File: src/rtl/hazard_ctrl.sv
// hazard_ctrl: pipeline interlock and operand-forwarding controller for the
// five-stage integer pipeline. Tracks shadow destination state for EX and MEM,
// raises load-use / branch-operand stalls, registers the EX forwarding selects
// and sequences the fixed-latency multiply that holds EX.
module hazard_ctrl #(
  parameter int unsigned MUL_LAT = 4
) (
  input  logic       clock,
  input  logic       reset,
  input  logic       id_valid,
  input  logic [4:0] id_rs1,
  input  logic [4:0] id_rs2,
  input  logic       id_use_rs1,
  input  logic       id_use_rs2,
  input  logic [4:0] id_rd,
  input  logic       id_regwrite,
  input  logic       id_load,
  input  logic       id_mul,
  input  logic       id_branch,
  output logic       stall_id,
  output logic       bubble_ex,
  output logic       ex_hold,
  output logic       bubble_mem,
  output logic [1:0] fwd_a,
  output logic [1:0] fwd_b,
  output logic       mul_busy
);

  typedef enum logic [0:0] {
    ST_RUN = 1'b0,
    ST_MUL = 1'b1
  } state_e;

  typedef struct packed {
    logic       valid;
    logic [4:0] rd;
    logic       regwrite;
    logic       load;
  } shadow_t;

  // Counter value loaded when a multiply enters EX; it leaves on the 1->0 edge.
  localparam logic [3:0] MUL_LOAD  = 4'(MUL_LAT - 1);
  localparam logic [1:0] FWD_RF    = 2'b00;
  localparam logic [1:0] FWD_EXMEM = 2'b01;
  localparam logic [1:0] FWD_MEMWB = 2'b10;

  // A producer feeds a source only if it really writes a non-zero register.
  function automatic logic producer_match(input shadow_t    p,
                                          input logic [4:0] src,
                                          input logic       used);
    return used && p.valid && p.regwrite && (p.rd != 5'd0) && (p.rd == src);
  endfunction

  // The younger producer (the one now in EX) wins over the older one in MEM.
  function automatic logic [1:0] fwd_select(input logic ex_hit,
                                            input logic mem_hit);
    logic [1:0] sel;
    if (ex_hit) begin
      sel = FWD_EXMEM;
    end else if (mem_hit) begin
      sel = FWD_MEMWB;
    end else begin
      sel = FWD_RF;
    end
    return sel;
  endfunction

  state_e     state_q,    state_d;
  logic [3:0] cnt_q,      cnt_d;
  shadow_t    ex_q,       ex_d;
  shadow_t    mem_q,      mem_d;
  logic [1:0] fwd_a_q,    fwd_a_d;
  logic [1:0] fwd_b_q,    fwd_b_d;
  logic       mul_busy_q, mul_busy_d;

  logic ex_rs1_hit, ex_rs2_hit, mem_rs1_hit, mem_rs2_hit;
  logic ex_hit_any, mem_hit_any;
  logic load_use, branch_haz, hazard;
  logic run_adv, mul_end, advance, mul_start;

  assign ex_rs1_hit  = producer_match(ex_q,  id_rs1, id_use_rs1);
  assign ex_rs2_hit  = producer_match(ex_q,  id_rs2, id_use_rs2);
  assign mem_rs1_hit = producer_match(mem_q, id_rs1, id_use_rs1);
  assign mem_rs2_hit = producer_match(mem_q, id_rs2, id_use_rs2);
  assign ex_hit_any  = ex_rs1_hit | ex_rs2_hit;
  assign mem_hit_any = mem_rs1_hit | mem_rs2_hit;

  // Load in EX cannot forward yet; branches compare in ID and only see busW,
  // so any EX producer or a load still in MEM forces a wait.
  assign load_use   = ex_hit_any & ex_q.load;
  assign branch_haz = id_branch & (ex_hit_any | (mem_hit_any & mem_q.load));
  assign hazard     = id_valid & (load_use | branch_haz);

  // The ID instruction moves into EX on a clean RUN cycle, or on the edge that
  // retires a multiply from EX.
  assign run_adv   = (state_q == ST_RUN) & ~hazard;
  assign mul_end   = (state_q == ST_MUL) & (cnt_q <= 4'd1);
  assign advance   = run_adv | mul_end;
  assign mul_start = advance & id_valid & id_mul;

  assign fwd_a    = fwd_a_q;
  assign fwd_b    = fwd_b_q;
  assign mul_busy = mul_busy_q;

  // State register plus shadow stages and registered outputs.
  always_ff @(posedge clock or negedge reset) begin
    if (!reset) begin
      state_q    <= ST_RUN;
      cnt_q      <= 4'd0;
      ex_q       <= '0;
      mem_q      <= '0;
      fwd_a_q    <= FWD_RF;
      fwd_b_q    <= FWD_RF;
      mul_busy_q <= 1'b0;
    end else begin
      state_q    <= state_d;
      cnt_q      <= cnt_d;
      ex_q       <= ex_d;
      mem_q      <= mem_d;
      fwd_a_q    <= fwd_a_d;
      fwd_b_q    <= fwd_b_d;
      mul_busy_q <= mul_busy_d;
    end
  end

  // Next-state logic for RUN/MUL and the multiply latency counter.
  always_comb begin
    state_d = state_q;
    cnt_d   = cnt_q;
    case (state_q)
      ST_RUN: begin
        if (mul_start) begin
          state_d = ST_MUL;
          cnt_d   = MUL_LOAD;
        end else begin
          state_d = ST_RUN;
          cnt_d   = 4'd0;
        end
      end
      ST_MUL: begin
        if (mul_end) begin
          if (mul_start) begin
            state_d = ST_MUL;
            cnt_d   = MUL_LOAD;
          end else begin
            state_d = ST_RUN;
            cnt_d   = 4'd0;
          end
        end else begin
          state_d = ST_MUL;
          cnt_d   = cnt_q - 4'd1;
        end
      end
      default: begin
        state_d = ST_RUN;
        cnt_d   = 4'd0;
      end
    endcase
  end

  // Shadow-stage movement and forwarding selects for the instruction entering EX.
  always_comb begin
    ex_d       = ex_q;
    mem_d      = mem_q;
    fwd_a_d    = fwd_a_q;
    fwd_b_d    = fwd_b_q;
    mul_busy_d = (state_q == ST_MUL) | mul_start;
    if (advance) begin
      mem_d = ex_q;
      if (id_valid) begin
        ex_d.valid    = 1'b1;
        ex_d.rd       = id_rd;
        ex_d.regwrite = id_regwrite;
        ex_d.load     = id_load;
        fwd_a_d       = fwd_select(ex_rs1_hit & ~ex_q.load, mem_rs1_hit);
        fwd_b_d       = fwd_select(ex_rs2_hit & ~ex_q.load, mem_rs2_hit);
      end else begin
        ex_d    = '0;
        fwd_a_d = FWD_RF;
        fwd_b_d = FWD_RF;
      end
    end else if (state_q == ST_RUN) begin
      // Stall cycle: a bubble enters EX while the older entry drains on.
      ex_d    = '0;
      mem_d   = ex_q;
      fwd_a_d = FWD_RF;
      fwd_b_d = FWD_RF;
    end else begin
      // Multiply still occupying EX: EX holds, MEM receives a bubble.
      ex_d  = ex_q;
      mem_d = '0;
    end
  end

  // Combinational pipeline control outputs; MUL overrides data hazards.
  always_comb begin
    stall_id   = 1'b0;
    bubble_ex  = 1'b0;
    ex_hold    = 1'b0;
    bubble_mem = 1'b0;
    case (state_q)
      ST_RUN: begin
        stall_id  = hazard;
        bubble_ex = hazard;
      end
      ST_MUL: begin
        stall_id   = 1'b1;
        ex_hold    = 1'b1;
        bubble_mem = 1'b1;
      end
      default: begin
        stall_id   = 1'b0;
        bubble_ex  = 1'b0;
        ex_hold    = 1'b0;
        bubble_mem = 1'b0;
      end
    endcase
  end

endmodule

File: config.mk
export PLATFORM = asap7
export DESIGN_NAME = hazard_ctrl
export DESIGN_NICKNAME = d
export VERILOG_FILES = /design/src/rtl/hazard_ctrl.sv
export SDC_FILE = /design/constraint.sdc
export NUM_CORES = 1
export LEC_CHECK = 0
export BUFFER_PORTS_ARGS = -buffer_cell BUFx2_ASAP7_75t_R
export CORE_MARGIN = 1
export CORE_UTILIZATION = 34
export CORNER = TC
export CTS_BUF_LIST = BUFx8_ASAP7_75t_R
export CTS_CLUSTER_DIAMETER = 10
export DETAILED_ROUTE_END_ITERATION = 7
export SYNTH_ARGS = -nofsm -noshare
export SYNTH_HDL_FRONTEND = slang
export SYNTH_SLANG_ARGS = --single-unit
File: constraint.sdc
# times in ps, capacitances in fF
create_clock -name clock -period 623 [get_ports clock]
set_clock_uncertainty 10 [all_clocks]
set_input_delay 124.6 -clock clock [delete_from_list [all_inputs] [get_ports clock]]
set_output_delay 124.6 -clock clock [all_outputs]
set_load 0.5 [all_outputs]
==> reports/qor.yml, run 1 <==
status:
  status: "finished, final reports clean"
critical_path:
  slowest_delay_ps: 40
  startpoint_type: "primary input"
  cp_common_cell: "BUFx2"
  worstPathRequired_ps: 488
  critical_path.cell_chain: "BUFx2 > XOR2x2 > AND4x1 > AO33x2 > AOI22x1 > NOR3x1 > BUFx2"
  cp-end-kind: "output pin"
  cp_max_fo: 7
  worstPathArrival_ps: 321
  ff2ff_setup_slack_ps: 316
  cp_slowest_cell: "AO33x2"
  crit_start: "id_rs1[0]"
  crit_type: "in -> out"
  path_buf_inv: 2
  cp_top_family: "compound AO/OA/AOI/OAI gates"
  r2r_start: "ex_q[3]"
yosys:
  yosysWarnings: 1
  synth_area_um2: 24.6
  yosysSeqAreaShare_pct: 40.0
  synth.distinct_cells: 31
  synthArstFlopShare_pct: 100
  yosys.area.top_type_share_pct: 40.0
  synthTopCellsByArea: "DFFASRHQNx1, XOR2x2, AND3x1"
  synthTopCellsByCount: "DFFASRHQNx1, AND3x1, INVx1, XOR2x2, AO21x1"
  syn_avg_cell_area_um2: 0.141
  synth_most_common_cell: "DFFASRHQNx1"
  syn_inst: 174
  synth-seq-cells: 26
  synthFlopType: "DFFASRHQNx1"
  yosysTopAreaCell: "DFFASRHQNx1"
timing:
  setup_viol: 0
  min_period_ps: 456
  rsz0062_at_grt: "false"
  fin_crit_sh_pct: 73.1
  slew_viol_final: 0
  worst_slew_pin_slew_ps: 117
  fmax_mhz: 2190
  slew_headroom_pct: 63.3
  hold_viol: 0
  tns_ps: 0
  worst_hold_slack_ps: 61.2
floorplan:
  die_y_um: 10.5
  coreArea_um2: 71.0
  fp-row-count: 31
  chipWidth_um: 10.5
  ios: 33
  dieArea_um2: 110
  initial_core_util_pct: 34.7
layout:
  layout-drive-gt1-share_pct: 36.0
  fill_cells: 389
  final_nets: 253
  antennaDiodeCount: 0
  areaGrowthSynthToFinish_pct: 21.4
place:
  dp_hpwl_um: 370
  portBuffers: 32
  place_congestion: 0.526
global_routing:
  grt_pass1_wl_um: 759
  grt_pass1_vias: 1637
  grt_use_total_pct: 5.35
  overflow: 0
  grt_max_degree: 30
clocking:
  ctsResizeCount: 0
  cts_tree: "built"
  cts_buffers: 3
  clk_path_buf_depth: 2
  cts.clk_slew.worst_paths_ps: 18
  clk_latency_ps: 46
  hold_buffers: 0
  root_buffer: "BUFx8"
  htreeDepth: 1
  numClockSinks: 26
  cts_setup_buffers: 0
route:
  via_per_inst: 6.06
  drt_iter0_drc: 20
  num_vias: 1756
  totalWireLength_um: 471
  drc: 0
  first_pass_iters: 2
  wire_per_inst_um: 1.62
  final_antenna_net_count: 0
pwr:
  total_power_uw: 142
  leakage_nw: 19.6
  irDropWorstVdd_mv: 1.15
  power_density_nw_per_um2: 4740
flow_run:
  maxCapViolations: 0
hold_path:
  min_path_type: "reg -> reg"
  hp-start: "ex_q[7]"
[cell type report]
type	count	area [um2]	share of cell area, %
sequential	26	9.86	33.0
timing repair buffer	33	2.42	8.10
tap	62	1.81	6.05
clock inverter	1	0.0729	0.244
tie	26	1.14	3.81
clock buffer	3	0.525	1.76
multi-input combinational	119	13.2	44.1
inverter	20	0.889	2.98
[registers in the layout, summed over array words and instances, names as in the netlist]
register  cells
ex_q          8
mem_q         8
cnt_q         4
fwd_a         2
fwd_b         2
mul_busy      1
state_q       1
[through the flow]
step / std cells / worst slack, ps / util (%) / instance area [um2]
4_1_cts: 290 / 166 / 42.1 / 29.9
6_report: 290 / 167 / 42.1 / 29.9
5_1_grt: 290 / 159 / 42.1 / 29.9
2_1_floorplan: 199 / 202 / - / 25.7
3_3_place_gp: 286 / 167 / 41.3 / 29.3
3_5_place_dp: 286 / 166 / 41.3 / 29.3
[path summary, 6_finish.rpt]
kind | endpoint | depth (start not counted)
setup reg to reg | ex_q[7] | 6
hold / removal | mem_q[7] | 1
min in group asynchronous | state_q | 1
max in group asynchronous | mem_q[5] | 1
setup / recovery | bubble_ex | 7
hold reg to reg | mem_q[7] | 1
[cell families (layout without fill, tap and decap cells)]
kind of cell / after synthesis / in the layout / share of synthesized area, %
buffers and inverters: 28 / 57 / 6.28
AND/OR/NAND/NOR: 60 / 60 / 22.3
other: 1 / 26 / 0.178
flip-flops: 26 / 26 / 40.0
AO/OA/AOI/OAI: 38 / 38 / 17.4
XOR/XNOR: 21 / 21 / 13.7
[power by group]
part / switching, mW / internal, mW / total (mW)
Clock: 0.0157 / 0.0171 / 0.0328
Sequential: 0.00918 / 0.0466 / 0.0558
Combinational: 0.0240 / 0.0291 / 0.0532
[placed cells by master, fill, tap and decap left out, drive strengths merged, types with 4 or more instances in the layout]
master and count:
NOR2 4, NAND2 10, INV 21, BUF 36, AND3 22, AO21 21
XOR2 20, DFFASRHQN 26, AND4 7, AND2 10, TIEHI 26
[metal layers]
layer	routed length (um)	track usage [%]	vias to the layer above
M1	-	-	678
M2	193	12.5	967
M3	221	10.5	95
M4	43	1.69	16
M5	13	1.41	0
M6	0	0	0
M7	0	0	-
(Power assumes the default switching activity.)
==> inputs of run 2 (changes only) <==
==> constraint.sdc (replaced) <==
# times in ps, capacitances in fF
create_clock -name clock -period 380 [get_ports clock]
set_clock_uncertainty 10 [all_clocks]
set_input_delay 76 -clock clock [delete_from_list [all_inputs] [get_ports clock]]
set_output_delay 76 -clock clock [all_outputs]
set_load 0.5 [all_outputs]
==> reports/qor.yml, run 2 (synthesis gave the netlist of run 1 again) <==
critical_path:
  cp-end-kind: "output pin"  # unchanged
  worstPathArrival_ps: 296  # was 321 ps
  crit_type: "reg -> out"  # was in -> out
  critical_path.cell_chain: "XOR2x2 > AND4x1 > AO33x2 > AOI22x1 > NOR3x1 > BUFx3"  # was BUFx2 > XOR2x2 > AND4x1 > AO33x2 > AOI22x1 > NOR3x1 > BUFx2
  startpoint_type: "register"  # was primary input
  slowest_delay_ps: 76  # was 40 ps
  worstPathRequired_ps: 294  # was 488 ps
  cp_max_fo: 6  # was 7
  cp_slowest_cell: "DFFASRHQNx1"  # was AO33x2
timing:
  tns_ps: -2.09  # was 0 ps
  rsz0062_at_grt: "true"  # was false
  hold_viol: 0  # unchanged
  slew_headroom_pct: 63.3  # about the same
  fin_ws_ps: -1.82  # was 167 ps
  min_period_ps: 382
  worst_hold_slack_ps: 32.1  # was 61.2 ps
  setup_viol: 2  # was 0
  fmax_mhz: 2620
  fin_crit_sh_pct: 100
  slew_viol_final: 0  # unchanged
  worst_slew_pin_slew_ps: 117  # about the same
route:
  final_antenna_net_count: 0  # unchanged
  via_per_inst: 5.99  # was 6.06
  first_pass_iters: 3  # was 2
  num_vias: 1756  # unchanged
  totalWireLength_um: 464  # was 471 um
  wire_per_inst_um: 1.58  # was 1.62 um
  drt_iter0_drc: 55  # was 20
  drc: 0  # unchanged
hold_path:
  min_path_type: "in -> async"  # was reg -> reg
global_routing:
  grt_use_total_pct: 5.24  # was 5.35%
  grt_max_degree: 30  # unchanged
  grt_pass1_vias: 1632  # was 1637
  grt_pass1_wl_um: 746  # was 759 um
  overflow: 0  # unchanged
place:
  dp_hpwl_um: 364  # was 370 um
  place_area_um2: 29.3  # unchanged
  place_inst: 286  # unchanged
  place_congestion: 0.534  # was 0.526
  pre_cts_slack_ps: 21.5  # was 166 ps
  portBuffers: 32  # unchanged
status:
  status: "finished with violations"  # was finished, final reports clean
  violations: "setup timing"
pwr:
  total_power_uw: 235  # was 142 uW
  power_density_nw_per_um2: 7780  # was 4740 nW/um2
  irDropWorstVdd_mv: 2.33  # was 1.15 mV
  leakage_nw: 20.2  # was 19.6 nW
floorplan:
  die_y_um: 10.5  # unchanged
  ios: 33  # unchanged
  initial_core_util_pct: 34.7  # unchanged
  chipWidth_um: 10.5  # unchanged
  dieArea_um2: 110  # unchanged
  fp-row-count: 31  # unchanged
  coreArea_um2: 71.0  # unchanged
layout:
  final_util_pct: 42.5  # was 42.1%
  final_nets: 256  # was 253
  areaGrowthSynthToFinish_pct: 22.6  # was 21.4%
  stdcell_area_um2: 30.2  # was 29.9 um2
  final_common_cell: "BUFx2"  # unchanged
  layout-drive-gt1-share_pct: 36.8  # was 36.0%
  final_cells: 293  # was 290
  antennaDiodeCount: 0  # unchanged
  final_cell_mix: "BUFx2, DFFASRHQNx1, TIEHIx1"  # unchanged
  fill_cells: 394  # was 389
  seq_area_um2: 9.86  # unchanged
  reg.largest.list: "ex_q (8), mem_q (8), cnt_q (4)"  # unchanged
  multi_input_area_um2: 13.2  # unchanged
clocking:
  clk_latency_ps: 47  # was 46 ps
  numClockSinks: 26  # unchanged
  root_buffer: "BUFx8"  # unchanged
  htreeDepth: 1  # unchanged
  hold_buffers: 0  # unchanged
  cts_tree: "built"  # unchanged
  cts.clk_slew.worst_paths_ps: 20  # was 18 ps
  clk_path_buf_depth: 2  # unchanged
  cts_buffers: 3  # unchanged
flow_run:
  maxCapViolations: 0  # unchanged
run 2: changes by cell type in the layout (fill, tap and decap cells not counted), sizes merged:
cell	delta
BUF	+3
run 2: per-layer routing:
| metal | vias to the layer above | GRT usage [%] | wire (um) |
|---|---|---|---|
| M1 | 682 | - | - |
| M2 | 975 | 12.4 | 200 |
| M3 | 83 | 10.2 | 217 |
| M4 | 16 | 1.73 | 36 |
| M5 | 0 | 1.19 | 10 |
| M6 | 0 | 0 | 0 |
| M7 | - | 0 | 0 |
run 2: layout make-up:
cell class	count	share of cell area, %
Timing Repair Buffer	36	8.99
Multi-Input combinational cell	119	43.6
Clock inverter	1	0.242
Tie cell	26	3.77
Sequential cell	26	32.7
Clock buffer	3	1.74
Inverter	20	2.95
Tap cell	62	5.99
run 2: worst max-delay path: cells and delay by family, from the launching register on:
kind,cells,cell delay (ps)
AND/OR/NAND/NOR,2,37
buffers and inverters,1,21
AO/OA/AOI/OAI,2,75
flip-flops,1,76
XOR/XNOR,1,39
run 2: timing repair:
item	4_1_cts	5_1_grt
gates cloned	0	0
resized for setup	2	0
setup endpoints to repair	2	2
setup buffers	2	1
pin swaps	6	2
run 2: final timing paths:
kind | start | to | slack [ps] | cells after the start
worst max-delay path | ex_q[3] | bubble_ex | -2 | 6
worst min-delay path | reset | cnt_q[3] | 32 | 1
worst max register to register | ex_q[3] | ex_q[7] | 78 | 6
worst min register to register | ex_q[7] | mem_q[7] | 64 | 1
max in group asynchronous | reset | mem_q[3] | 298 | 1
min in group clock | id_regwrite | ex_q[1] | 52 | 3
run 2: where the power goes:
part / switching (mW) / total (mW) / internal, mW
combinational: 0.0404 / 0.0896 / 0.0493
clock: 0.0262 / 0.0544 / 0.0281
sequential: 0.0145 / 0.0908 / 0.0763
total: 0.0811 / 0.235 / 0.154
==> inputs of run 3 (changes only) <==
--- a/config.mk
+++ b/config.mk
@@ -12,6 +12,7 @@
 export CTS_BUF_LIST = BUFx8_ASAP7_75t_R
 export CTS_CLUSTER_DIAMETER = 10
 export DETAILED_ROUTE_END_ITERATION = 7
+export PLACE_DENSITY_LB_ADDON = 0.12
 export SYNTH_ARGS = -nofsm -noshare
 export SYNTH_HDL_FRONTEND = slang
 export SYNTH_SLANG_ARGS = --single-unit
==> reports/qor.yml, run 3 (synthesis gave the netlist of run 1 again) <==
global_routing:
  overflow: 0  # unchanged
  grt_pass1_wl_um: 759  # was 746 um
  busiest_layer: "M2"  # unchanged
  grt_max_degree: 30  # unchanged
  grt_pass1_vias: 1596  # was 1632
  globalRoutem3Util_pct: 10.1  # was 10.2%
  grt_use_total_pct: 5.44  # was 5.24%
  use_m4_pct: 1.54  # was 1.73%
  grt_use_m2_pct: 13.2  # was 12.4%
place:
  place_area_um2: 29.3  # unchanged
  pre_cts_slack_ps: 20.7  # was 21.5 ps
  place_congestion: 0.546  # was 0.534
  portBuffers: 32  # unchanged
  dp_hpwl_um: 376  # was 364 um
timing:
  fmax_mhz: 2670  # was 2620 MHz
  worst_slew_pin_slew_ps: 116  # was 117 ps
  hold_viol: 0  # unchanged
  slew_viol_final: 0  # unchanged
  fin_ws_ps: 5.70  # was -1.82 ps
  min_period_ps: 374  # was 382 ps
  fin_crit_sh_pct: 98.5  # was 100%
  slew_headroom_pct: 63.8  # was 63.3%
  setup_viol: 0  # was 2
  rsz0062_at_grt: "true"  # unchanged
route:
  via_per_inst: 5.94  # was 5.99
  drc: 0  # unchanged
  first_pass_iters: 2  # was 3
  totalWireLength_um: 479  # was 464 um
  wire_per_inst_um: 1.63  # was 1.58 um
  num_vias: 1746  # was 1756
  final_antenna_net_count: 0  # unchanged
  drt_iter0_drc: 13  # was 55
floorplan:
  initial_core_util_pct: 34.7  # unchanged
  fp-row-count: 31  # unchanged
  coreArea_um2: 71.0  # unchanged
  dieArea_um2: 110  # unchanged
  ios: 33  # unchanged
  die_y_um: 10.5  # unchanged
  chipWidth_um: 10.5  # unchanged
clocking:
  root_buffer: "BUFx8"  # unchanged
  cts.clk_slew.worst_paths_ps: 17  # was 20 ps
  cts_tree: "built"  # unchanged
  cts_buffers: 3  # unchanged
  hold_buffers: 0  # unchanged
  clk_path_buf_depth: 2  # unchanged
  numClockSinks: 26  # unchanged
  clk_latency_ps: 46  # was 47 ps
  htreeDepth: 1  # unchanged
critical_path:
  crit_type: "reg -> out"  # unchanged
  ff2ff_setup_slack_ps: 59  # was 78 ps
  reg2reg_depth: 7  # was 6
  worstPathArrival_ps: 288  # was 296 ps
  worstPathRequired_ps: 294  # about the same
  cp_max_fo: 4  # was 6
  r2r_start: "ex_q[3]"  # unchanged
  startpoint_type: "register"  # unchanged
  r2r_end: "cnt_q[0]"  # was ex_q[7]
  cp-end-kind: "output pin"  # unchanged
pwr:
  swShare_pct: 34.0  # was 34.5%
  p_seq_share_pct: 38.9  # was 38.7%
  power_frac_comb_pct: 39.2  # was 38.2%
  net-switching-power_uw: 79.7  # was 81.1 uW
  irDropWorstVdd_mv: 2.12  # was 2.33 mV
  clockPowerShare_pct: 21.8  # was 23.2%
  leakage_nw: 20.3  # was 20.2 nW
  internal-power_uw: 154  # about the same
  power_density_nw_per_um2: 7740  # was 7780 nW/um2
status:
  status: "finished, final reports clean"  # was finished with violations
layout:
  reg.largest.list: "ex_q (8), mem_q (8), cnt_q (4)"  # unchanged
  final_cell_mix: "BUFx2, DFFASRHQNx1, TIEHIx1"  # unchanged
  layout-drive-gt1-share_pct: 37.1  # was 36.8%
  final_common_cell: "BUFx2"  # unchanged
  stdcell_area_um2: 30.3  # was 30.2 um2
  final_util_pct: 42.6  # was 42.5%
  antennaDiodeCount: 0  # unchanged
  fill_cells: 394  # unchanged
  areaGrowthSynthToFinish_pct: 22.9  # was 22.6%
  final_nets: 258  # was 256
flow_run:
  maxCapViolations: 0  # unchanged
hold_path:
  min_path_type: "in -> async"  # unchanged
## run 3: cell count changes in the layout (fill, tap and decap cells not counted), sizes merged
cell / change
INV: -1
BUF: +2
## run 3: routing by layer
metal | part of all wire (%) | routed length (um)
M2 | 45 | 214
M3 | 47 | 225
M4 | 4.8 | 23
M5 | 3.1 | 15
M6 | 0 | 0
M7 | 0 | 0
## run 3: worst max-delay path by stage
stage              start   endpoint  slack (ps)  cells past startpoint
3_5_place_dp   id_rs1[0]  bubble_ex          21                      7
5_1_grt          ex_q[5]  bubble_ex          -3                      6
3_3_place_gp   id_rs1[0]  bubble_ex          20                      7
4_1_cts          ex_q[3]   stall_id           1                      6
2_1_floorplan   mem_q[2]  bubble_ex          51                      6
6_report         ex_q[4]   stall_id           6                      6
## run 3: cell type report
type | count | area (um2) | area share (%)
Multi-Input combinational cell | 119 | 13.2 | 43.5
Clock buffer | 3 | 0.525 | 1.73
Tie cell | 26 | 1.14 | 3.76
Inverter | 20 | 0.889 | 2.94
Timing Repair Buffer | 38 | 2.87 | 9.49
Tap cell | 62 | 1.81 | 5.98
Sequential cell | 26 | 9.86 | 32.6
## run 3: what timing repair did
| action | in CTS | in global routing |
|---|---|---|
| pin swaps | 7 | 9 |
| endpoints found under the setup margin | 2 | 2 |
| setup buffers | 2 | 3 |
| gates resized for setup | 0 | 1 |
## run 3: worst max-delay path, stage by stage (launching register included)
cell	delay (ps)
DFFASRHQNx1	75
XOR2x2	46
AND4x1	31
AO33x2	32
AOI22x1	20
OAI21x1	16
BUFx2	20
## run 3: power by group through the flow
stage	Sequential, mW	Clock (mW)	Combinational [mW]
final	0.0911	0.0511	0.0918
after global routing	0.0922	0.0532	0.0965
after CTS	0.0914	0.0515	0.0893
after detailed placement	0.0932	0	0.0878
after global placement	0.0932	0	0.0880
after floorplan	0.0898	0	0.0761
## run 3: per-stage QoR
step           cells  hold slack [ps]  power, mW  TNS (ps)
2_1_floorplan    199             44.8      0.166         0
3_3_place_gp     286             60.6      0.181         0
3_5_place_dp     286             61.1      0.181         0
4_1_cts          291             37.9      0.232         0
5_1_grt          294             36.6      0.242     -4.65
6_report         294             34.7      0.234         0
